[src/rtl/rggen_bit_field_collector_pkg.sv]
// Shared types for the bit field counter collector.
// Op codes, host FSM states and the bus request bundle.
package rggen_bit_field_collector_pkg;

  // Field widths up to this value fit in a bus request.
  localparam int BF_MAX_WIDTH = 64;

  typedef enum logic [2:0] {
    OP_READ       = 3'd0,
    OP_WRITE      = 3'd1,
    OP_SET        = 3'd2,
    OP_CLEAR      = 3'd3,
    OP_READ_CLEAR = 3'd4
  } op_e;

  typedef enum logic [1:0] {
    ST_IDLE,
    ST_BUS,
    ST_RESP
  } state_e;

  typedef struct packed {
    logic [BF_MAX_WIDTH-1:0] mask;
    logic [BF_MAX_WIDTH-1:0] data;
    logic                    is_poll;
    logic                    is_host;
  } bus_req_t;

endpackage

[src/rtl/rggen_collector_poll_timer.sv]
// Poll interval down-counter with a sticky pending flag.
// Ports: i_enable/i_interval configure, i_issue clears, o_pending requests.
module rggen_collector_poll_timer #(
  parameter int INTERVAL_WIDTH = 16
) (
  input  logic                      i_clk,
  input  logic                      i_rst_n,
  input  logic                      i_enable,
  input  logic [INTERVAL_WIDTH-1:0] i_interval,
  input  logic                      i_issue,
  output logic                      o_pending
);

  logic [INTERVAL_WIDTH-1:0] count;

  // A fresh expiry wins over a same-cycle issue so no
  // request is dropped.
  always_ff @(posedge i_clk or negedge i_rst_n) begin
    if (!i_rst_n) begin
      count     <= '0;
      o_pending <= 1'b0;
    end else if (!i_enable) begin
      count     <= i_interval;
      o_pending <= 1'b0;
    end else if (count == '0) begin
      count     <= i_interval;
      o_pending <= 1'b1;
    end else begin
      count <= count - 1'b1;
      if (i_issue) begin
        o_pending <= 1'b0;
      end
    end
  end

endmodule

[src/rtl/rggen_bit_field_counter_collector.sv]
// Host access + periodic read-clear poller for one counter bit field.
// Ports: cmd/rsp host pair, o_bf_* bus stage, i_bf_read_data, acc outputs.
module rggen_bit_field_counter_collector
  import rggen_bit_field_collector_pkg::*;
#(
  parameter int WIDTH          = 4,
  parameter int ACC_WIDTH      = 32,
  parameter int INTERVAL_WIDTH = 16
) (
  input  logic                      i_clk,
  input  logic                      i_rst_n,
  input  logic                      i_enable,
  input  logic [INTERVAL_WIDTH-1:0] i_interval,
  input  logic                      i_cmd_valid,
  output logic                      o_cmd_ready,
  input  logic [2:0]                i_cmd_op,
  input  logic [WIDTH-1:0]          i_cmd_mask,
  input  logic [WIDTH-1:0]          i_cmd_data,
  output logic                      o_rsp_valid,
  input  logic                      i_rsp_ready,
  output logic [WIDTH-1:0]          o_rsp_data,
  output logic                      o_bf_valid,
  output logic [WIDTH-1:0]          o_bf_write_mask,
  output logic [WIDTH-1:0]          o_bf_write_data,
  input  logic [WIDTH-1:0]          i_bf_read_data,
  input  logic                      i_acc_clear,
  output logic [ACC_WIDTH-1:0]      o_acc_value,
  output logic                      o_acc_overflow
);

  state_e   state;
  state_e   state_next;
  bus_req_t host_req;
  bus_req_t bus_req;
  logic     host_rc;
  logic     poll_pending;
  logic     last_poll;
  logic     poll_wins;
  logic     poll_issue;
  logic     host_issue;
  logic     bus_issue;
  logic     bus_rc;
  logic     active;
  logic     unused_req;
  logic [ACC_WIDTH:0] acc_sum;

  rggen_collector_poll_timer #(
    .INTERVAL_WIDTH (INTERVAL_WIDTH)
  ) u_timer (
    .i_clk      (i_clk),
    .i_rst_n    (i_rst_n),
    .i_enable   (i_enable),
    .i_interval (i_interval),
    .i_issue    (poll_issue),
    .o_pending  (poll_pending)
  );

  // Polls yield every other cycle so a host
  // command cannot be starved.
  assign poll_wins  = poll_pending && !last_poll;
  assign poll_issue = poll_wins && (state != ST_BUS);
  assign o_cmd_ready =
    active && (state == ST_IDLE) && !poll_wins;
  assign host_issue = i_cmd_valid && o_cmd_ready;
  assign bus_issue  = host_issue || poll_issue;
  assign o_rsp_valid = (state == ST_RESP);

  always_comb begin
    host_req         = '0;
    host_req.is_host = 1'b1;
    host_rc          = 1'b0;
    unique case (1'b1)
      i_cmd_op == OP_WRITE: begin
        host_req.mask = BF_MAX_WIDTH'(i_cmd_mask);
        host_req.data = BF_MAX_WIDTH'(i_cmd_data);
      end
      i_cmd_op == OP_SET: begin
        host_req.mask = BF_MAX_WIDTH'(i_cmd_mask);
        host_req.data = '1;
      end
      i_cmd_op == OP_CLEAR: begin
        host_req.mask = BF_MAX_WIDTH'(i_cmd_mask);
      end
      i_cmd_op == OP_READ_CLEAR: begin
        host_req.mask = '1;
        host_rc       = 1'b1;
      end
      default: ;
    endcase
  end

  always_comb begin
    bus_req = host_req;
    if (poll_issue) begin
      bus_req         = '0;
      bus_req.mask    = '1;
      bus_req.is_poll = 1'b1;
    end
  end

  assign unused_req = ^bus_req;

  always_comb begin
    state_next = state;
    unique case (state)
      ST_IDLE: if (host_issue) state_next = ST_BUS;
      ST_BUS:  state_next = ST_RESP;
      ST_RESP: if (i_rsp_ready) state_next = ST_IDLE;
      default: state_next = ST_IDLE;
    endcase
  end

  always_ff @(posedge i_clk or negedge i_rst_n) begin
    if (!i_rst_n) begin
      state      <= ST_IDLE;
      active     <= 1'b0;
      last_poll  <= 1'b0;
      o_rsp_data <= '0;
    end else begin
      state     <= state_next;
      active    <= 1'b1;
      last_poll <= poll_issue;
      if (state == ST_BUS) begin
        o_rsp_data <= i_bf_read_data;
      end
    end
  end

  always_ff @(posedge i_clk or negedge i_rst_n) begin
    if (!i_rst_n) begin
      o_bf_valid      <= 1'b0;
      o_bf_write_mask <= '0;
      o_bf_write_data <= '0;
      bus_rc          <= 1'b0;
    end else begin
      o_bf_valid      <= bus_issue;
      o_bf_write_mask <=
        bus_issue ? bus_req.mask[WIDTH-1:0] : '0;
      o_bf_write_data <=
        bus_issue ? bus_req.data[WIDTH-1:0] : '0;
      bus_rc <=
        bus_issue && (bus_req.is_poll || host_rc);
    end
  end

  // One extra bit catches the carry that
  // signals saturation.
  assign acc_sum =
    {1'b0, o_acc_value} +
    (ACC_WIDTH+1)'(i_bf_read_data);

  always_ff @(posedge i_clk or negedge i_rst_n) begin
    if (!i_rst_n) begin
      o_acc_value    <= '0;
      o_acc_overflow <= 1'b0;
    end else if (i_acc_clear) begin
      o_acc_value <=
        bus_rc ? ACC_WIDTH'(i_bf_read_data) : '0;
      o_acc_overflow <= 1'b0;
    end else if (bus_rc) begin
      if (acc_sum[ACC_WIDTH]) begin
        o_acc_value    <= '1;
        o_acc_overflow <= 1'b1;
      end else begin
        o_acc_value <= acc_sum[ACC_WIDTH-1:0];
      end
    end
  end

endmodule

[config.mk]
export PLATFORM = ihp-sg13g2
export DESIGN_NAME = rggen_bit_field_counter_collector
export DESIGN_NICKNAME = d
export VERILOG_FILES = /design/src/rtl/rggen_bit_field_collector_pkg.sv /design/src/rtl/rggen_collector_poll_timer.sv /design/src/rtl/rggen_bit_field_counter_collector.sv
export SDC_FILE = /design/constraint.sdc
export NUM_CORES = 1
export LEC_CHECK = 0
export BUFFER_PORTS_ARGS = -buffer_cell sg13g2_buf_2
export CORE_UTILIZATION = 38
export DETAILED_ROUTE_END_ITERATION = 10
export PLACE_DENSITY = 0.6
export SETUP_SLACK_MARGIN = 0.1
export SLEW_MARGIN = 5
export SYNTH_ARGS = -nofsm -noshare
export SYNTH_HDL_FRONTEND = slang
export SYNTH_SLANG_ARGS = --single-unit
[constraint.sdc]
create_clock -name i_clk -period 2.2 [get_ports i_clk]
set_input_delay 0.44 -clock i_clk [delete_from_list [all_inputs] [get_ports i_clk]]
set_output_delay 0.44 -clock i_clk [all_outputs]
set_load 0.03 [all_outputs]
==> impl_metrics.json, run 1 <==
{
  "status": "complete, but fails checks",
  "violations": "max-fanout violations",
  "cts.path.max_buffers": 2,
  "cts_sinks": 68,
  "dpl.hpwl_um": 9770,
  "worst_ir_drop_vdd_mv": 6.97,
  "tapCellCount": 0,
  "port_buffers": 84,
  "worstHoldStart": "i_interval[3]",
  "antenna_cells": 0,
  "yosys_warnings": 1,
  "ys_ff_latch": 68,
  "grt_usage": 0.0667,
  "start_util": 0.394,
  "power_frac_comb": 0.075,
  "crit_type": "register to register",
  "p_int_uw": 2410,
  "synth_nets": 417,
  "power.leakage_uw": 0.555,
  "grt_max_degree": 17,
  "cts_tree": "done",
  "finClkSkew_ps": 6.55,
  "fin_tns_setup_ps": 0,
  "gr-total-overflow": 0,
  "rsz0062_at_grt": "false",
  "gp_congestion": 0.544,
  "drtIter0Drc": 216,
  "final_layout_size_suffix_gt1_frac": 0.213,
  "crit_fanout": 8,
  "period_needed_ps": 1800,
  "postCtsHoldBufs": 0,
  "drt-metal2-wl_um": 6620,
  "holdPathEnd": "u_timer.count[3]",
  "drv_fanout": 1,
  "cp-start-kind": "register",
  "dieHeight_um": 164,
  "crit_required_ps": 2400,
  "wl_metal3_um": 5580,
  "switching_share": 0.172,
  "ctsResizeCount": 0,
  "nets": 538,
  "ys_seq_area_frac": 0.529,
  "highest_layer": "Metal4",
  "regToRegEndpoint": "u_timer.count[2]",
  "arrival_ps": 2000,
  "maxCapViolations": 0,
  "wl_metal4_um": 249,
  "grt_pass1_vias": 3208,
  "fmax_mhz": 557,
  "hold_depth": 3,
  "wl_per_cell_um": 24.4,
  "drt_wl_total_um": 12400,
  "rr_worst_depth": 7,
  "vias_per_cell": 6.02,
  "antenna_found_initial": 0,
  "drc": 0,
  "first_pass_iters": 4,
  "cts_made_buffers": 17,
  "regToRegSetupSlack_ps": 400,
  "slew-limit-headroom": 0.821,
  "pwr_density_cell_mw_per_mm2": 382,
  "grt_pass1_wl_um": 20100,
  "r2r_start": "u_timer.count[4]",
  "clk_pin_slew_ps": 30,
  "ant_nets": 0,
  "finalPower_uw": 2910,
  "pre_cts_ws_ps": 339,
  "fillerInstances": 977,
  "clkLatencyLatePin_ps": 330,
  "cts_setup_buffers": 0,
  "core_sq_mm": 0.0160,
  "ys.flop_type": "dfrbpq_1",
  "p_sw_uw": 501,
  "postSynthCellCount": 380,
  "netlist_area_sq_mm": 0.00629,
  "row_count": 33,
  "pwr-share-seq": 0.612,
  "tightest_slew_ps": 448,
  "netlist-cell-type-count": 33,
  "die_w_um": 164,
  "slew_violations": 0,
  "end_kind": "register",
  "die-area_sq_mm": 0.0268,
  "power_frac_clock": 0.313,
  "area_delta_synth_final_pct": 21.0,
  "setup_slack_ps": 405,
  "ios": 85,
  "syn_area_per_cell_sq_um": 16.6,
  "cts-root-buf": "buf_4",
  "hp-class": "input pin to register",
  "vias": 3076,
  "setup_viol": 0,
  "fin_crit_sh": 0.816,
  "htree_levels": 4,
  "hold_viol_final": 0
}
synth_stat cells, drive strengths merged (9+ instances only):
cell / number / area share
dfrbpq: 68 / 0.53
nand2: 39 / 0.045
a21oi: 36 / 0.053
o21ai: 34 / 0.049
nor3: 33 / 0.050
nor2: 31 / 0.036
inv: 20 / 0.017
nor2b: 14 / 0.020
buf: 12 / 0.018
nand3: 10 / 0.014
and2: 9 / 0.013
nand4: 9 / 0.016
per-layer routing:
layer   track usage  vias to the layer above
Metal3        0.107                       43
Metal1            -                     1650
Metal5            0                        -
Metal2        0.166                     1383
Metal4            0                        0
critical path, cell delays in order, from the launching register on:
cell and delay (ps):
dfrbpq_1 210, nor4_1 310, nand4_1 230, or2_1 190
o21ai_1 360, buf_1 240, nand2_1 80, o21ai_1 40
registers in the layout, indices dropped and copies added (netlist names):
name,cells
o_acc_value,32
active,1
last_poll,1
o_bf_write_mask,4
o_bf_write_data,4
state,2
bus_rc,1
u_timer.o_pending,1
o_acc_overflow,1
o_rsp_data,4
u_timer.count,16
o_bf_valid,1
per-stage QoR:
| step | hold slack (ps) | instances | instance area [sq um] | util |
|---|---|---|---|---|
| finish | 268 | 511 | 7620 | 0.476 |
| detailed placement | 277 | 482 | 7160 | 0.448 |
| CTS | 250 | 511 | 7620 | 0.476 |
| floorplan | 281 | 380 | 6290 | - |
| global placement | 272 | 482 | 7160 | 0.448 |
| global route | 239 | 511 | 7620 | 0.476 |
worst max path at each step:
stage                             endpoint  cells after the start         startpoint  slack (ps)
after floorplan            o_acc_value[26]                      7  i_bf_read_data[0]         690
after global placement     o_acc_value[16]                      7  i_bf_read_data[0]         410
after detailed placement   o_acc_value[17]                      7  i_bf_read_data[0]         340
after CTS                 u_timer.count[2]                      7   u_timer.count[4]         400
after global routing      u_timer.count[3]                      7   u_timer.count[4]         200
final                     u_timer.count[2]                      7   u_timer.count[4]         400
cell families after synthesis:
logic type | synth area share
buffers and inverters | 0.0357
muxes | 0.0202
and+or+nand+nor | 0.261
other | 0.00115
DFF | 0.529
xor gates and xnor gates | 0.0231
AOI/OAI and AO/OA | 0.129
final cells by class:
| type | count | area, sq um | share of cell area |
|---|---|---|---|
| sequential | 68 | 3330 | 0.437 |
| multi-input combinational | 279 | 2730 | 0.359 |
| timing repair buffer | 114 | 980 | 0.129 |
| clock buffer | 17 | 392 | 0.0515 |
| inverter | 20 | 109 | 0.0143 |
| clock inverter | 12 | 65.3 | 0.00858 |
| tie | 1 | 7.26 | 0.000953 |
power by group through the flow:
| stage | registers, uW | clock network (uW) | logic, uW |
|---|---|---|---|
| CTS | 1780 | 934 | 220 |
| finish | 1780 | 911 | 217 |
| detailed placement | 1800 | 0 | 218 |
| floorplan | 1820 | 0 | 96.4 |
| global placement | 1800 | 0 | 215 |
| global route | 1790 | 991 | 240 |
cell usage in the layout, fill, tap and decap left out, types with 14 or more instances in the layout:
cell | netlist | layout
nor3_1 | 31 | 31
dfrbpq_1 | 68 | 68
nor2b_1 | 14 | 14
nand2_1 | 39 | 39
buf_2 | 3 | 84
buf_8 | 1 | 16
buf_1 | 7 | 30
o21ai_1 | 34 | 34
inv_1 | 20 | 32
nor2_1 | 30 | 30
a21oi_1 | 35 | 35
Note: power is estimated with default switching activity, not from simulation.
==> inputs of run 2 (changes only) <==
- PLACE_DENSITY: 0.6 -> 0.62
- clock period: 2.2 -> 1.48 ns (I/O delays scaled with it)
==> impl_metrics.json, run 2 (synthesis results as in run 1) <==
{
  "maxCapViolations": 0,
  "slew_violations": 0,
  "path_buf_inv": 1,
  "cts_made_buffers": 17,
  "regToRegSetupSlack_ps": 140,
  "multi_input_area_sq_mm": 0.00290,
  "antenna_cells": 0,
  "layout_common_cells": "buf_2 (99), buf_1 (63), dfrbpq_1 (52)",
  "drv_fanout": 1,
  "reg.largest.list": "o_acc_value (32), u_timer.count (16)",
  "clk_pin_slew_ps": 40,
  "finalPower_uw": 4430,
  "grt_max_degree": 17,
  "power.leakage_uw": 0.514,
  "dieHeight_um": 164,
  "gp_congestion": 0.532,
  "worstHoldStart": "i_interval[1]",
  "cp_num_cells": 7,
  "arrival_ps": 1540,
  "rr_worst_depth": 7,
  "port_buffers": 84,
  "crit_slowest_cell": "dfrbpq_2",
  "slew-limit-headroom": 0.911,
  "slowest_delay_ps": 210,
  "cp_top_family": "simple AND/OR/NAND/NOR gates",
  "drt_wl_total_um": 14000,
  "row_count": 33,
  "regMostFlops": "o_acc_value",
  "final_layout_size_suffix_gt1_frac": 0.322,
  "finClkSkew_ps": 5.09,
  "fillerInstances": 936,
  "tapCellCount": 0,
  "hp-class": "input pin to register",
  "crit_required_ps": 1680,
  "endpoint": "o_acc_value[0]",
  "pre_cts_ws_ps": -33.5,
  "final_common_cell": "buf_2",
  "crit_path_start": "o_acc_value[26]",
  "crit_type": "register to register",
  "cp_cell_sequence": "and4_2 -> and4_1 -> nand4_1 -> a21oi_2 -> buf_8 -> o21ai_1 -> a221oi_1",
  "largest_register_ffs": 32,
  "start_util": 0.394,
  "drc": 0,
  "cts_sinks": 68,
  "power_frac_comb": 0.081,
  "core_sq_mm": 0.0160,
  "grt_use_metal4": 0,
  "pwr_density_cell_mw_per_mm2": 525,
  "violations": "max-fanout violations",
  "postCtsHoldBufs": 0,
  "grtUsagemetal2": 0.178,
  "worst_ir_drop_vdd_mv": 12.4,
  "status": "complete, but fails checks",
  "drtIter0Drc": 250,
  "register_area_sq_mm": 0.00336,
  "area_delta_synth_final_pct": 34.1,
  "r2r_start": "o_acc_value[26]",
  "dp_cells": 515,
  "first_pass_iters": 4,
  "crit_fanout": 5,
  "grt_pass1_wl_um": 20900,
  "p_int_uw": 3620,
  "p_sw_uw": 807,
  "hold_viol_final": 0,
  "gr-total-overflow": 0,
  "cts_tree": "done",
  "setup_slack_ps": 141,
  "grt_pass1_vias": 3291,
  "vias": 3308,
  "cp-start-kind": "register",
  "cts.path.max_buffers": 2,
  "power_frac_clock": 0.321,
  "grt_usage": 0.0703,
  "ant_nets": 0,
  "cts-root-buf": "buf_4",
  "globalRoutemetal3Util": 0.111,
  "grt_busiest_layer": "Metal2",
  "tightest_slew_ps": 222,
  "wl_per_cell_um": 24.4,
  "vias_per_cell": 5.79,
  "die_w_um": 164,
  "htree_levels": 4,
  "nets": 596,
  "pwr-share-seq": 0.599,
  "dpl.hpwl_um": 10400,
  "period_needed_ps": 1340,
  "switching_share": 0.182,
  "antenna_found_initial": 0,
  "end_kind": "register",
  "ios": 85,
  "fin_crit_sh": 0.904,
  "setup_viol": 0,
  "die-area_sq_mm": 0.0268,
  "final_cells": 571,
  "clkLatencyLatePin_ps": 340,
  "fmax_mhz": 747,
  "regToRegEndpoint": "o_acc_value[0]",
  "rsz0062_at_grt": "true"
}
run 2: cell types whose count changed in the layout (fill, tap and decap cells not counted), sizes merged:
cell  delta
buf     +60
run 2: what timing repair did:
action,4_1_cts,5_1_grt
gates resized for setup,1,64
pin swaps,4,31
setup endpoints to repair,22,48
setup buffers,5,20
run 2: layout make-up:
class / instances / area share
Clock buffer: 19 / 0.0482
Clock inverter: 12 / 0.00774
Inverter: 20 / 0.0129
Multi-Input combinational cell: 279 / 0.344
Sequential cell: 68 / 0.398
Tie cell: 1 / 0.000860
Timing Repair Buffer: 172 / 0.188
run 2: stage by stage:
step                 util  hold WS (ps)  cell area [sq um]  TNS (ps)
floorplan               -           281               6310         0
global placement    0.467           272               7460     -24.0
detailed placement  0.467           277               7460      -136
CTS                 0.499           102               7980         0
global route        0.528          86.4               8440     -1.92
finish              0.528           113               8440         0
run 2: per-layer routing:
| layer | wire length [um] | vias up | share of wire |
|---|---|---|---|
| Metal3 | 5980 | 81 | 0.43 |
| Metal1 | - | 1770 | - |
| Metal4 | 447 | 0 | 0.032 |
| Metal5 | 0 | - | 0 |
| Metal2 | 7530 | 1457 | 0.54 |
run 2: worst min-delay path by stage:
| stage | end | slack [ps] | cells after the start |
|---|---|---|---|
| after detailed placement | o_rsp_data[1] | 280 | 2 |
| after floorplan | u_timer.o_pending | 280 | 2 |
| final | u_timer.count[1] | 110 | 3 |
| after global placement | o_rsp_data[1] | 270 | 2 |
| after global routing | u_timer.count[15] | 90 | 3 |
| after CTS | u_timer.count[2] | 100 | 3 |
run 2: tightest hold or removal path: stages:
cell and delay [ps]:
buf_2 60, nand2_2 30, o21ai_1 40
run 2: power groups by stage:
| stage | logic, uW | clock network (uW) | registers (uW) |
|---|---|---|---|
| after floorplan | 143 | 0 | 2710 |
| after global placement | 331 | 0 | 2670 |
| after detailed placement | 336 | 0 | 2670 |
| after CTS | 339 | 1450 | 2650 |
| after global routing | 392 | 1540 | 2660 |
| final | 357 | 1420 | 2650 |
